$ cat config.mk
export PLATFORM = asap7
export DESIGN_NAME = dense_out_serializer
export DESIGN_NICKNAME = d
export VERILOG_FILES = /design/src/rtl/dense_out_serializer.sv
export SDC_FILE = /design/constraint.sdc
export NUM_CORES = 1
export LEC_CHECK = 0
export CORE_MARGIN = 1
export CORE_UTILIZATION = 68
export CORNER = WC
export DETAILED_ROUTE_END_ITERATION = 8
export DONT_BUFFER_PORTS = 1
export PLACE_DENSITY = 0.87
export SYNTH_ARGS = -nofsm -noshare
export SYNTH_HDL_FRONTEND = slang
export SYNTH_SLANG_ARGS = --single-unit
$ cat constraint.sdc
# times in ps, capacitances in fF
create_clock -name clk -period 820 [get_ports clk]
set_input_delay 41 -clock clk [delete_from_list [all_inputs] [get_ports clk]]
set_output_delay 41 -clock clk [all_outputs]
set_load 10 [all_outputs]
$ cat src/rtl/dense_out_serializer.sv
// Captures a flattened N_ELEMS x ELEM_W result vector and streams it element by element over valid/ready.
// Optional `DENSE_SER_ARGMAX_EN appends one beat carrying the argmax index of each vector.
module dense_out_serializer #(
  parameter int N_ELEMS = 64,
  parameter int ELEM_W  = 8
) (
  input  logic                        clk,
  input  logic                        rst,
  input  logic [N_ELEMS*ELEM_W-1:0]   vec_in,
  input  logic                        vec_in_valid,
  output logic [ELEM_W-1:0]           byte_out,
  output logic                        byte_out_valid,
  input  logic                        byte_out_ready,
  output logic                        byte_out_last,
  output logic                        busy,
  output logic                        overflow
);

`ifdef DENSE_SER_ARGMAX_EN
  localparam int N_BEATS = N_ELEMS + 1;
`else
  localparam int N_BEATS = N_ELEMS;
`endif
  localparam int VEC_W = N_ELEMS * ELEM_W;
  localparam int CNT_W = (N_BEATS > 1) ? $clog2(N_BEATS) : 1;
  localparam logic [CNT_W-1:0] LAST_BEAT = CNT_W'(N_BEATS - 1);

  localparam logic [1:0] IDLE        = 2'd0;
  localparam logic [1:0] STREAM      = 2'd1;
  localparam logic [1:0] STREAM_PEND = 2'd2;

  logic [1:0]       state_p0, state_nxt;
  logic [CNT_W-1:0] cnt_p0, cnt_nxt;
  logic             overflow_p0;
  logic [VEC_W-1:0] act_sr_p0;
  logic [VEC_W-1:0] pend_p0;

  logic act_full, xfer, fin;
  logic ld_act_in, ld_act_pend, ld_pend, drop;

  always_comb begin
    act_full    = (state_p0 != IDLE);
    xfer        = act_full && byte_out_ready;
    fin         = xfer && (cnt_p0 == LAST_BEAT);
    ld_act_in   = vec_in_valid && ((state_p0 == IDLE) || ((state_p0 == STREAM) && fin));
    ld_act_pend = (state_p0 == STREAM_PEND) && fin;
    ld_pend     = vec_in_valid && (((state_p0 == STREAM) && !fin) ||
                                   ((state_p0 == STREAM_PEND) && fin));
    drop        = vec_in_valid && (state_p0 == STREAM_PEND) && !fin;

    state_nxt = state_p0;
    case (state_p0)
      IDLE:        state_nxt = vec_in_valid ? STREAM : IDLE;
      STREAM:      if (fin) state_nxt = vec_in_valid ? STREAM : IDLE;
                   else     state_nxt = vec_in_valid ? STREAM_PEND : STREAM;
      STREAM_PEND: if (fin) state_nxt = vec_in_valid ? STREAM_PEND : STREAM;
      default:     state_nxt = IDLE;
    endcase

    // A fresh vector always restarts at beat 0, whether it came from the input or the pending slot
    cnt_nxt = cnt_p0;
    if (ld_act_in || ld_act_pend) cnt_nxt = '0;
    else if (xfer)                cnt_nxt = cnt_p0 + CNT_W'(1);
  end

  // Stage p0: control state
  always_ff @(posedge clk) begin
    if (rst) begin
      state_p0    <= IDLE;
      cnt_p0      <= '0;
      overflow_p0 <= 1'b0;
    end else begin
      state_p0 <= state_nxt;
      cnt_p0   <= cnt_nxt;
      if (drop) overflow_p0 <= 1'b1;
    end
  end

  // Stage p0: vector storage (data only, qualified by the control state)
  always_ff @(posedge clk) begin
    if (ld_act_in)        act_sr_p0 <= vec_in;
    else if (ld_act_pend) act_sr_p0 <= pend_p0;
    else if (xfer)        act_sr_p0 <= act_sr_p0 >> ELEM_W;
    if (ld_pend) pend_p0 <= vec_in;
  end

`ifdef DENSE_SER_ARGMAX_EN
  logic [ELEM_W-1:0] max_val_p0;
  logic [CNT_W-1:0]  max_idx_p0;
  logic [ELEM_W-1:0] cur_elem;
  logic              data_beat;

  always_comb begin
    cur_elem  = act_sr_p0[ELEM_W-1:0];
    data_beat = (cnt_p0 < CNT_W'(N_ELEMS));
  end

  // Beat 0 reseeds the tracker; strict compare keeps the lowest index on ties
  always_ff @(posedge clk) begin
    if (xfer && data_beat && ((cnt_p0 == '0) || (cur_elem > max_val_p0))) begin
      max_val_p0 <= cur_elem;
      max_idx_p0 <= cnt_p0;
    end
  end

  always_comb begin
    byte_out = '0;
    if (act_full) byte_out = data_beat ? cur_elem : ELEM_W'(max_idx_p0);
  end
`else
  always_comb begin
    byte_out = act_full ? act_sr_p0[ELEM_W-1:0] : '0;
  end
`endif

  always_comb begin
    byte_out_valid = act_full;
    byte_out_last  = act_full && (cnt_p0 == LAST_BEAT);
    busy           = act_full;
    overflow       = overflow_p0;
  end

endmodule

$ cat asap7_excerpts/config.mk
# Excerpt of asap7/config.mk
# The design's config.mk overrides what is set with ?=.
export DONT_USE_CELLS          = *x1p*_ASAP7* *xp*_ASAP7*
export DONT_USE_CELLS          += SDF* ICG*
export PLACE_DENSITY ?= 0.60
export MIN_ROUTING_LAYER       ?= M2
export MIN_CLK_ROUTING_LAYER   ?= M4
export MAX_ROUTING_LAYER       ?= M7
$ cat asap7_excerpts/tech.lef
# Excerpt of asap7/lef/asap7_tech_1x_201209.lef
LAYER M1
  TYPE ROUTING ;
  DIRECTION VERTICAL ;
  PITCH 0.036 ;
  WIDTH 0.018 ;
END M1
LAYER M2
  TYPE ROUTING ;
  DIRECTION HORIZONTAL ;
  WIDTH 0.018 ;
  PITCH 0.045 0.036 ;
END M2
LAYER M3
  TYPE ROUTING ;
  DIRECTION VERTICAL ;
  PITCH 0.036 ;
  WIDTH 0.018 ;
END M3
LAYER M4
  TYPE ROUTING ;
  DIRECTION HORIZONTAL ;
  PITCH 0.048 ;
  WIDTH 0.024 ;
END M4
LAYER M5
  TYPE ROUTING ;
  DIRECTION VERTICAL ;
  PITCH 0.048 ;
  WIDTH 0.024 ;
END M5
LAYER M6
  TYPE ROUTING ;
  DIRECTION HORIZONTAL ;
  PITCH 0.064 ;
  WIDTH 0.032 ;
END M6
LAYER M7
  TYPE ROUTING ;
  DIRECTION VERTICAL ;
  PITCH 0.064 ;
  WIDTH 0.032 ;
  TYPE ROUTING ;
  DIRECTION VERTICAL ;
END M7
# Excerpt of asap7/lef/asap7sc7p5t_28_R_1x_220121a.lef
SITE asap7sc7p5t
  CLASS CORE ;
  SIZE 0.054 BY 0.270 ;
END asap7sc7p5t
$ cat asap7_excerpts/setRC.tcl
# Excerpt of asap7/setRC.tcl
# Resistance in kohm and capacitance in fF, per um of wire. Final timing uses extracted values instead.
set_layer_rc -layer M2 -resistance 4.62311E-02 -capacitance 1.84542E-01
set_layer_rc -layer M3 -resistance 3.63251E-02 -capacitance 1.53955E-01
set_layer_rc -layer M4 -resistance 2.03083E-02 -capacitance 1.89434E-01
set_layer_rc -layer M5 -resistance 1.93005E-02 -capacitance 1.71593E-01
set_layer_rc -layer M6 -resistance 1.18619E-02 -capacitance 1.76146E-01
set_layer_rc -layer M7 -resistance 1.25311E-02 -capacitance 1.47030E-01
set_wire_rc -signal -resistance 3.23151E-02 -capacitance 1.73323E-01
set_wire_rc -clock -resistance 5.13971E-02 -capacitance 1.44549E-01
$ cat asap7_excerpts/cells.lib
/* Parts of the Liberty data used for synthesis and timing (excerpt, values as in the source). It
   holds, for a selection of cell families, the type with the most total area after synthesis (run
   1). Some cells of the worst setup path after synthesis (run 1) are included. Delay tables are
   given for some arcs of that path. Of an arc's conditions, only those that set its delay on the
   path are kept. The other tables are samples, cut to their first index points. All files have the
   units and conditions of the first. Other cells, attributes and tables are omitted. */
/* asap7/lib/NLDM/asap7sc7p5t_AO_RVT_SS_nldm_211120.lib.gz */
library (asap7sc7p5t_AO_RVT_SS_nldm_211120) {
  delay_model : table_lookup;
  capacitive_load_unit (1,ff);
  leakage_power_unit : "1pW";
  time_unit : "1ps";
  voltage_unit : "1V";
  nom_temperature : 100;
  nom_voltage : 0.63;
  operating_conditions (PVT_0P63V_100C) {
    process : 1;
    temperature : 100;
    voltage : 0.63;
  }
  lu_table_template (delay_template_7x7_x1) {
    variable_1 : input_net_transition;
    variable_2 : total_output_net_capacitance;
  }
  cell (AO21x1_ASAP7_75t_R) {
    area : 0.08748;
    leakage_power () {
      value : 1595.57;
    }
    pin (Y) {
      direction : output;
      function : "(A1 * A2) + (B)";
    }
    pin (A1) {
      direction : input;
      capacitance : 0.514506;
    }
    pin (A2) {
      direction : input;
      capacitance : 0.528252;
    }
    pin (B) {
      direction : input;
      capacitance : 0.529141;
    }
  }
  cell (AO21x2_ASAP7_75t_R) {
    area : 0.10206;
    pin (Y) {
      direction : output;
      function : "(A1 * A2) + (B)";
      timing () {
        related_pin : "B";
        timing_sense : positive_unate;
        timing_type : combinational;
        when : "(!A1 * A2)";
        cell_rise (delay_template_7x7_x1) {
          index_1 ("5, 10, 20, 40, 80, 160, 320");
          index_2 ("1.44, 2.88, 5.76, 11.52, 23.04, 46.08, 92.16");
          values ( \
            "22.1918, 27.3728, 36.9322, 55.5655, 92.5565, 166.349, 313.865", \
            "24.0494, 29.1886, 38.7344, 57.4128, 94.4022, 168.219, 315.714", \
            "27.6767, 32.8423, 42.4477, 61.111, 98.126, 171.934, 319.459", \
            "34.3185, 39.5038, 49.1006, 67.7856, 104.816, 178.659, 326.168", \
            "43.6878, 49.0631, 58.7324, 77.4608, 114.496, 188.282, 335.818", \
            "56.7503, 62.4705, 72.2913, 90.956, 128.126, 201.948, 349.334", \
            "74.1093, 80.5104, 90.7741, 109.527, 146.493, 220.4, 368.491" \
          );
        }
      }
    }
    pin (A1) {
      direction : input;
      capacitance : 0.514953;
    }
    pin (A2) {
      direction : input;
      capacitance : 0.529686;
    }
    pin (B) {
      direction : input;
      capacitance : 0.530288;
    }
  }
}
/* asap7/lib/NLDM/asap7sc7p5t_INVBUF_RVT_SS_nldm_220122.lib.gz */
library (asap7sc7p5t_INVBUF_RVT_SS_nldm_211120) {
  lu_table_template (delay_template_7x7_x1) {
    variable_1 : input_net_transition;
    variable_2 : total_output_net_capacitance;
  }
  cell (BUFx2_ASAP7_75t_R) {
    area : 0.0729;
    leakage_power () {
      value : 1885.9;
    }
    pin (Y) {
      direction : output;
      function : "A";
    }
    pin (A) {
      direction : input;
      capacitance : 0.5065;
    }
  }
  cell (BUFx6f_ASAP7_75t_R) {
    area : 0.1458;
    pin (Y) {
      direction : output;
      function : "A";
      timing () {
        related_pin : "A";
        timing_sense : positive_unate;
        timing_type : combinational;
        cell_fall (delay_template_7x7_x1) {
          index_1 ("5, 10, 20, 40, 80, 160, 320");
          index_2 ("2.88, 5.76, 11.52, 23.04, 46.08, 92.16, 184.32");
          values ( \
            "23.4347, 26.8166, 32.4494, 42.4492, 61.4884, 99.0754, 174.014", \
            "25.3251, 28.6431, 34.2268, 44.2316, 63.2571, 100.827, 175.808", \
            "28.8082, 32.1925, 37.8381, 47.8333, 66.8814, 104.484, 179.415", \
            "35.6888, 39.0962, 44.7122, 54.6717, 73.7153, 111.175, 186.126", \
            "45.8207, 49.4843, 55.4354, 65.6246, 84.6795, 122.125, 197.015", \
            "59.1864, 63.2342, 69.599, 80.1976, 99.4632, 136.81, 211.456", \
            "76.2117, 80.7925, 87.8708, 99.0524, 118.571, 156.154, 230.7" \
          );
        }
      }
    }
    pin (A) {
      direction : input;
      capacitance : 1.11924;
    }
  }
  cell (INVx1_ASAP7_75t_R) {
    area : 0.04374;
    leakage_power () {
      value : 707.158;
    }
    pin (Y) {
      direction : output;
      function : "!A";
    }
    pin (A) {
      direction : input;
      capacitance : 0.578766;
    }
  }
}
/* asap7/lib/NLDM/asap7sc7p5t_SEQ_RVT_SS_nldm_220123.lib */
library (asap7sc7p5t_SEQ_RVT_SS_nldm_220123) {
  lu_table_template (delay_template_7x7) {
    variable_1 : input_net_transition;
    variable_2 : total_output_net_capacitance;
  }
  power_lut_template (passive_power_template_7x1) {
    variable_1 : input_transition_time;
  }
  cell (DFFHQNx1_ASAP7_75t_R) {
    area : 0.2916;
    leakage_power () {
      value : 3148.24;
    }
    pin (QN) {
      direction : output;
      function : "IQN";
      timing () {
        related_pin : "CLK";
        timing_sense : non_unate;
        timing_type : rising_edge;
        cell_fall (delay_template_7x7) {
          index_1 ("5, 10, 20, 40, 80, 160, 320");
          index_2 ("0.72, 1.44, 2.88, 5.76, 11.52, 23.04, 46.08");
          values ( \
            "68.9433, 77.2515, 90.3294, 109.369, 140.568, 197.644, 309.42", \
            "70.7562, 79.0601, 92.1511, 111.196, 142.39, 199.458, 311.233", \
            "74.375, 82.6789, 95.7604, 114.813, 145.952, 203.077, 314.854", \
            "81.2066, 89.5065, 102.591, 121.647, 152.842, 209.916, 321.694", \
            "91.8459, 100.137, 113.216, 132.27, 163.476, 220.554, 332.333", \
            "106.723, 115.02, 128.135, 147.19, 178.431, 235.508, 347.295", \
            "127.73, 135.986, 149.019, 168.13, 199.333, 256.593, 368.331" \
          );
        }
      }
    }
    pin (CLK) {
      direction : input;
      capacitance : 0.446638;
      internal_power () {
        when : "(!D * !QN)";
        fall_power (passive_power_template_7x1) {
          index_1 ("5, 10, 20");
          values ( \
            "0.451302, 0.449199, 0.445102" \
          );
        }
      }
    }
    pin (D) {
      direction : input;
      capacitance : 0.524726;
    }
    ff (IQN,IQNN) {
      clocked_on : "CLK";
      next_state : "!D";
    }
  }
}
/* asap7/lib/NLDM/asap7sc7p5t_SIMPLE_RVT_SS_nldm_211120.lib.gz */
library (asap7sc7p5t_SIMPLE_RVT_SS_nldm_211120) {
  cell (NOR2x1_ASAP7_75t_R) {
    area : 0.08748;
    leakage_power () {
      value : 1352.53;
    }
    pin (Y) {
      direction : output;
      function : "(!A * !B)";
    }
    pin (A) {
      direction : input;
      capacitance : 0.940205;
    }
    pin (B) {
      direction : input;
      capacitance : 0.955654;
    }
  }
}
; ---- Use of the excerpt's cells after synthesis (run 1)
[synth_cell_usage]
columns = cell_type, count, total_area_um2
row1 = DFFHQNx1, 1033, 301.223
row2 = AO21x1, 1182, 103.401
row3 = NOR2x1, 1010, 88.355
row4 = AO21x2, 328, 33.476
row5 = INVx1, 528, 23.095
row6 = BUFx2, 286, 20.849
row7 = BUFx6f, 75, 10.935
row8 = types not in the excerpt (24), 680, 77.187
row9 = all cells, 5122, 658.520

; ---- Slew, load and delay along the worst setup path after synthesis (run 1)
; Ideal clock, no wire load.
[synth_path_start]
path_kind = register to register
launch_clock_arrival_ps = 0.0
[synth_arcs]
columns = cell_type, arc, edge_in_out, input_transition_ps, fanout, load_cap_fF, cell_delay_ps
row1 = DFFHQNx1, CLK -> QN, rise -> fall, 0.0, 3, 2.37, 83.9
row2 = OR4x1, C -> Y, fall -> fall, 49.7, 1, 0.59, 62.6
row3 = BUFx3, A -> Y, fall -> fall, 21.3, 9, 6.65, 41.1
row4 = OA31x2, A3 -> Y, fall -> fall, 29.3, 4, 3.31, 49.3
row5 = AO32x1, B1 -> Y, fall -> fall, 29.9, 1, 0.59, 48.4
row6 = BUFx3, A -> Y, fall -> fall, 17.4, 7, 4.32, 35.3
row7 = BUFx6f, A -> Y, fall -> fall, 21.9, 10, 11.17, 38.1
row8 = BUFx12f, A -> Y, fall -> fall, 25.9, 10, 11.18, 34.4
row9 = BUFx6f, A -> Y, fall -> fall, 17.8, 10, 9.54, 35.1
row10 = NOR2x1, B -> Y, fall -> rise, 23.2, 1, 0.53, 15.8
row11 = AO21x2, B -> Y, rise -> rise, 20.5, 1, 0.52, 24.5
[synth_capture]
t_arrival_ps = 468.6
t_required_ps = 791.8
path_slack_ps = 323.2

==> metrics.md, run 1 <==
| Metric | Value |
|---|---|
| Run status | finished with violations |
| Failing checks | hold timing, slew limit |
| Hold Fails Final Rpt | between 300 and 400 |
| Initial Utilization | between 60% and 70% |
| Clock Latency Late Sink | ~160 ps |
| Global Route Usage Sum | between 10% and 20% |
| Yosys warns | 1 |
| Syn_nets | 5638 |
| Drt drc | 0 |
| CP arrival | a little under 900 ps |
| Unrepaired setup endpoints after global routing | no |
| Reg power frac | a little under half |
| Nets | 7596 |
| Post-Syn Area per Cell | roughly 0.13 um2 |
| First-pass GRT wire length | 23.7 mm |
| Final Skew | 19.0 ps |
| VDD IR-drop max | around 3.2 mV |
| Worst setup SP type | flop |
| Synth top area share | a little under half |
| Xor/xnor share of the synthesized area | 0.0487% |
| Register area share after synthesis | between 40% and 50% |
| Clk sink count | a little over 1000 |
| Vias per cell | around 8.6 |
| Power per Cell Area | between 5000 and 6000 nW/um2 |
| Yosys top cell by area | DFFHQNx1 |
| WS Path Type | reg -> reg |
| R2r setup slk | slightly below 100 ps |
| Rows | 114 |
| RePlAce Congestion | between 0.5 and 0.6 |
| Compound-Gate Fraction of Synth Area | between 30% and 40% |
| Hold WS | -52.1 ps |
| Post_cts resized | 0 |
| WL final | between 20 and 25 mm |
| Detailed Place HPWL | 8.95 mm |
| Switching power total | roughly 1.3 mW |
| Fin crit share | 88.2% |
| Setup TNS | 0 ps |
| Clock Power Share | a little over 20% |
| Routed wire per std cell | about 3 um |
| Largest net degree at the start of global routing | about 150 |
| Proportion of layout cells with a drive suffix above 1 | approximately two fifths |
| Antenna cells | 0 |
| Main combinational cell family by area after synthesis | compound AO/OA/AOI/OAI gates |
| Combinational share of power | between 30% and 40% |
| Worst Max-Slew Pin Slew | between 300 and 400 ps |
| TritonRoute pass-1 iters | 7 |
| DRT iter0 DRCs | about 2400 |
| Die H | 33.1 um |
| Max Root-Sink Buffers | 3 |
| Post-synthesis register bit count | 1033 |
| Hold Crit Class | in -> reg |
| LEAKAGE | roughly 9500 nW |
| Final worst path period need | between 700 and 800 ps |
| Pint | slightly below 3 mW |
| GRT overflow | 0 |
| Max Freq | around 1.4 GHz |
| Final setup vio count | 0 |
| Yosys cell types | 31 |
| Overall die width | roughly 33 um |
| Ports | between 500 and 600 |
| Final Util | 86.2% |
| TritonCTS clock tree | built |
| Switching share of power | around 30% |
| Port Buf Inserts | 0 |
| Crit end category | flop |
| CP required | roughly 960 ps |
| Clock transition at path regs | around 29 ps |
| Die ar. | around 1100 um2 |
| Via count | 63447 |
| Root Buffer | BUFx8 |
| Slew HR | -5.25% |
| Floorplan core area | between 900 and 1000 um2 |
| Max-cap violations | 0 |
| Post-DRT Antenna Nets | 0 |
| Num CTS Buffers | 54 |
| Crit path max fanout | 76 |
| Area of the mapped netlist | roughly 660 um2 |
| Area grow syn2layout | 25.1% |
| CTS H-tree lvls | 2 |
| Simple-gate area share of the yosys netlist | 14.0% |
| Post-Syn Instances | between 5000 and 6000 |
| Synth area leaders | DFFHQNx1 (46%), AO21x1 (16%), NOR2x1 (13%) |
| Post-synthesis adder-cell area fraction | 0% |
| Slew Viols, Final | 33 |
| Number of global-route vias before repair | 45294 |
## routing by layer
layer  wire, um  vias up  global-route usage [%]
M1            -    21443                       -
M2         5460    31021                    36.9
M3        11400     9270                    33.3
M4         3980     1663                    4.58
M5         1750       33                    4.04
M6           24       17                 0.00560
M7           39        -                  0.0454
## through the flow
step | area, um2 | setup slack [ps] | hold slack, ps | power (mW) | cells
after floorplan | 659 | 323 | 53.7 | 2.80 | 5122
after global placement | 636 | 175 | 53.9 | 2.85 | 5044
after detailed placement | 636 | 168 | 54.1 | 2.87 | 5044
after CTS | 734 | 145 | -68.8 | 3.89 | 6168
after global routing | 824 | 86.9 | -60.4 | 4.31 | 7404
final | 824 | 96.9 | -52.1 | 4.26 | 7404
## registers in the layout, indices dropped and copies added (netlist names)
name / count
act_sr_p0: 512
cnt_p0: 6
overflow: 1
pend_p0: 512
state_p0: 2
## cells by family (layout without fill, tap and decap cells)
family	Yosys count	count (layout)
flops	1033	1033
compound gates	2055	2055
xor+xnor	2	2
buf+inv	980	2976
simple gates	1052	1052
## path summary, 6_finish.rpt
kind / startpoint / end / cells after the start
hold reg to reg: cnt_p0[1] / cnt_p0[1] / 2
setup reg to reg: state_p0[0] / pend_p0[140] / 8
hold / removal: vec_in[454] / act_sr_p0[454] / 3
setup / recovery: state_p0[0] / pend_p0[140] / 8
## cell usage after synthesis (all sizes together)
cell type  number
AO21         1510
DFFHQN       1033
NOR2         1011
INV           528
AO32          506
BUF           452
AND2           22
OA21           13
AOI21           9
AO221           8
NAND2           6
AND3            4
OAI21           4
OR3             3
OA211           2
OR4             2
XOR2            2
AND4            1
AO211           1
AOI22           1
NOR3            1
OA31            1
OR2             1
OR5             1
## final cells by class
| cell class | count | area (um2) |
|---|---|---|
| clock buffer | 89 | 22.2 |
| clock inverter | 5 | 0.642 |
| fill | 2074 | 132 |
| inverter | 528 | 23.1 |
| multi-input combinational | 3109 | 293 |
| sequential | 1033 | 301 |
| tap | 286 | 8.34 |
| timing repair buffer | 2354 | 175 |
## cells in the final DEF, fill, tap and decap left out, drive strengths merged, types with 2 or more instances in the layout
| master | netlist | routed |
|---|---|---|
| AO32 | 506 | 506 |
| AO221 | 8 | 8 |
| BUF | 452 | 2443 |
| OAI21 | 4 | 4 |
| NOR2 | 1011 | 1011 |
| AND2 | 22 | 22 |
| OA21 | 13 | 13 |
| INV | 528 | 532 |
| OR3 | 3 | 3 |
| AOI21 | 9 | 9 |
| NAND2 | 6 | 6 |
| AND3 | 4 | 4 |
| OR4 | 2 | 2 |
| AO21 | 1510 | 1510 |
| DFFHQN | 1033 | 1033 |
| OA211 | 2 | 2 |
| XOR2 | 2 | 2 |
## worst max-delay path: stages (launching register included)
cell and delay, ps:
DFFHQNx1 118, AO211x2 74, OA31x2 62, AO32x2 115, BUFx5 144, NOR2x1 54
AO21x1 44, BUFx2 32, BUFx2 29
## power groups by stage
| stage | logic [mW] | clock network, mW | registers, mW |
|---|---|---|---|
| 2_1_floorplan | 0.850 | 0 | 1.95 |
| 3_3_place_gp | 0.898 | 0 | 1.96 |
| 3_5_place_dp | 0.910 | 0 | 1.96 |
| 4_1_cts | 1.13 | 0.835 | 1.93 |
| 5_1_grt | 1.45 | 0.880 | 1.97 |
| 6_report | 1.43 | 0.866 | 1.96 |
## what timing repair did
item	CTS	global route
hold buffers	1030	1235
endpoints found under the hold margin	1033	1031
setup buffers	0	0
(Power assumes the default switching activity.)
==> run 2: changes to the inputs <==
--- a/config.mk
+++ b/config.mk
@@ -5,12 +5,13 @@
 export SDC_FILE = /design/constraint.sdc
 export NUM_CORES = 1
 export LEC_CHECK = 0
+export ABC_AREA = 1
 export CORE_MARGIN = 1
-export CORE_UTILIZATION = 68
+export CORE_UTILIZATION = 69
 export CORNER = WC
 export DETAILED_ROUTE_END_ITERATION = 8
 export DONT_BUFFER_PORTS = 1
-export PLACE_DENSITY = 0.87
+export PLACE_DENSITY = 0.88
 export SYNTH_ARGS = -nofsm -noshare
 export SYNTH_HDL_FRONTEND = slang
 export SYNTH_SLANG_ARGS = --single-unit
==> metrics.md, run 2 <==
| Metric | Value |
|---|---|
| Run status | finished with violations |
| Failing checks | hold timing |
| Most frequent CP cell | OAI21x1 |
| Area grow syn2layout | 26.7% |
| Yosys cell types | 25 |
| Area of the mapped netlist | 873 um2 |
| Number of global-route vias before repair | about 61000 |
| Max Freq | ~1.2 GHz |
| Synth async-reset ratio | 0% |
| Post-Syn Instances | 7225 |
| Multi-input logic area | around 500 um2 |
| Hold Crit Class | in -> reg |
| Placed insts | between 7000 and 8000 |
| CTS H-tree lvls | 2 |
| GRT overflow | 0 |
| Final setup vio count | 0 |
| Register Area | ~300 um2 |
| Num CTS Buffers | 58 |
| Root Buffer | BUFx8 |
| Initial Utilization | between 60% and 70% |
| Leading cell types in the layout, fill and taps excluded | BUFx2 (3272), NOR2x1 (2037), OAI21x1 (1523) |
| Ports | around 530 |
| Rows | 131 |
| Worst setup SP type | flop |
| CP required | 953 ps |
| Antenna cells | 0 |
| Largest net degree at the start of global routing | 93 |
| WL final | roughly 30 mm |
| Slew HR | between 10% and 20% |
| Crit path max fanout | 64 |
| Proportion of layout cells with a drive suffix above 1 | roughly 39% |
| Syn_nets | approximately 7700 |
| Clk sink count | 1033 |
| Worst Max-Slew Pin Slew | approximately 290 ps |
| Post-DRT Antenna Nets | 0 |
| Clock transition at path regs | 30 ps |
| Most common cell after layout, fill and taps aside | BUFx2 |
| Top-count cell post-synth | NOR2x1 |
| CP max stage cell | BUFx5 |
| Dominant synthesized flop cell | DFFHQNx1 |
| Yosys top cell by area | DFFHQNx1 |
| TritonCTS clock tree | built |
| CP arrival | 945 ps |
| Post-route cell area | 1110 um2 |
| Largest regs | act_sr_p0: 512 flops, pend_p0: 512 flops, cnt_p0: 6 flops |
| Post_cts resized | 0 |
| RePlAce Congestion | about 0.57 |
| Power per Cell Area | between 5000 and 6000 nW/um2 |
| Port Buf Inserts | 0 |
| Nets | approximately 11000 |
| Placed Area | ~840 um2 |
| Final worst path period need | slightly above 800 ps |
| LEAKAGE | about 13000 nW |
| Post-synthesis register bit count | roughly 1000 |
| Routed wire per std cell | about 2.9 um |
| TritonRoute pass-1 iters | 6 |
| Die ar. | 1410 um2 |
| Register area share after synthesis | 34.5% |
| Yosys warns | 1 |
| Clock Latency Late Sink | around 160 ps |
| DRT iter0 DRCs | 1649 |
| Overall die width | around 38 um |
| WS Path Type | reg -> reg |
| Synth top area share | roughly 35% |
| Via count | 81012 |
| Fin crit share | 99.0% |
| Synth cell count leaders | NOR2x1 (2037), OAI21x1 (1523), DFFHQNx1 (1033) |
| Post-Syn Area per Cell | approximately 0.12 um2 |
| Global Route Usage Sum | 17.3% |
| Die H | around 38 um |
| First-pass GRT wire length | around 32 mm |
| Drt drc | 0 |
| Vias per cell | ~7.7 |
| Floorplan core area | about 1300 um2 |
| Fillers | 2364 |
| Detailed Place HPWL | about 12 mm |
| Hold WS | -81.6 ps |
| Max-cap violations | 0 |
| Max stage delay on crit path | ~120 ps |
| Crit end category | flop |
| Synth area leaders | DFFHQNx1 (35%), NOR2x1 (20%), OAI21x1 (20%) |
| Slew Viols, Final | 0 |
| VDD IR-drop max | roughly 2.6 mV |
| Hold Fails Final Rpt | 196 |
| Final non-filler cell total | roughly 11000 |
| Final Skew | ~21 ps |
| CP Cell Sequence | NAND2x1 > NAND2x1 > NOR3x2 > OAI21x1 > BUFx6f > BUFx5 > OAI21x1 > BUFx2 > OAI21x1 > BUFx2 |
| Max Root-Sink Buffers | 3 |
==> run 2: cell count changes in the layout (fill, tap and decap cells not counted), sizes merged, moves of 13 or more <==
cell   previous run  this run
INV             532       545
AO32            506         0
AND2             22       516
BUF            2443      3451
AO21           1510         2
OAI21             4      1523
NOR2           1011      2038
NAND2             6      1027
==> run 2: cell type report <==
| cell class | count | area share, % |
|---|---|---|
| Inverter | 538 | 2.14 |
| Clock buffer | 97 | 2.35 |
| Tap cell | 328 | 0.865 |
| Clock inverter | 10 | 0.142 |
| Sequential cell | 1033 | 27.2 |
| Timing Repair Buffer | 3354 | 22.5 |
| Multi-Input combinational cell | 5144 | 44.8 |
==> run 2: per-layer routing <==
metal	global-route usage, %	wire length (um)	vias to the layer above
M1	-	-	28037
M2	36.5	7410	41407
M3	36.6	15800	9604
M4	5.31	4350	1920
M5	5.91	2370	28
M6	0	7	16
M7	0.0395	36	-
==> run 2: worst max-delay path: cells and delay by family (launching register included) <==
| kind | cells | cell delay [ps] |
|---|---|---|
| and+or+nand+nor | 3 | 238 |
| DFF | 1 | 118 |
| AOI/OAI and AO/OA | 3 | 119 |
| buffers and inverters | 4 | 254 |
==> run 2: worst paths after layout <==
| kind | start | endpoint | slack [ps] | cells after the start |
|---|---|---|---|---|
| hold / removal | vec_in[206] | act_sr_p0[206] | -82 | 3 |
| setup reg to reg | state_p0[0] | act_sr_p0[60] | 8 | 10 |
| setup / recovery | state_p0[0] | act_sr_p0[60] | 8 | 10 |
| hold reg to reg | pend_p0[271] | pend_p0[271] | 105 | 2 |
==> run 2: cells by family (layout without fill, tap and decap cells) <==
family | count (synthesis) | count (layout) | share of synthesized area (%)
flip-flops | 1033 | 1033 | 34.5
AO/OA/AOI/OAI | 1529 | 1529 | 20.4
XOR/XNOR | 4 | 4 | 0.0735
AND/OR/NAND/NOR | 3611 | 3611 | 36.3
buffers and inverters | 1048 | 3999 | 8.73
==> run 2: power breakdown <==
group / leakage (nW) / switching [mW] / internal [mW]
combinational: 9150 / 1.35 / 1.07
sequential: 3250 / 0.230 / 1.89
clock: 574 / 0.459 / 0.530
total: 13000 / 2.04 / 3.49
==> run 2: what timing repair did <==
| action | in CTS | in global routing |
|---|---|---|
| setup buffers | 0 | 0 |
| hold buffers | 1462 | 1751 |
| setup endpoints to repair | 0 | 0 |
| hold endpoints to repair | 1033 | 735 |
==> run 2: metrics by stage <==
stage               power [mW]  TNS (ps)  setup WS (ps)  utilization, %
finish                    5.54         0           7.99            88.0
global route              5.62     -20.0          -10.3            88.0
CTS                       4.91         0           92.2            77.9
detailed placement        3.72         0            130            67.2
global placement          3.69         0            140            67.2
floorplan                 3.59         0            300               -
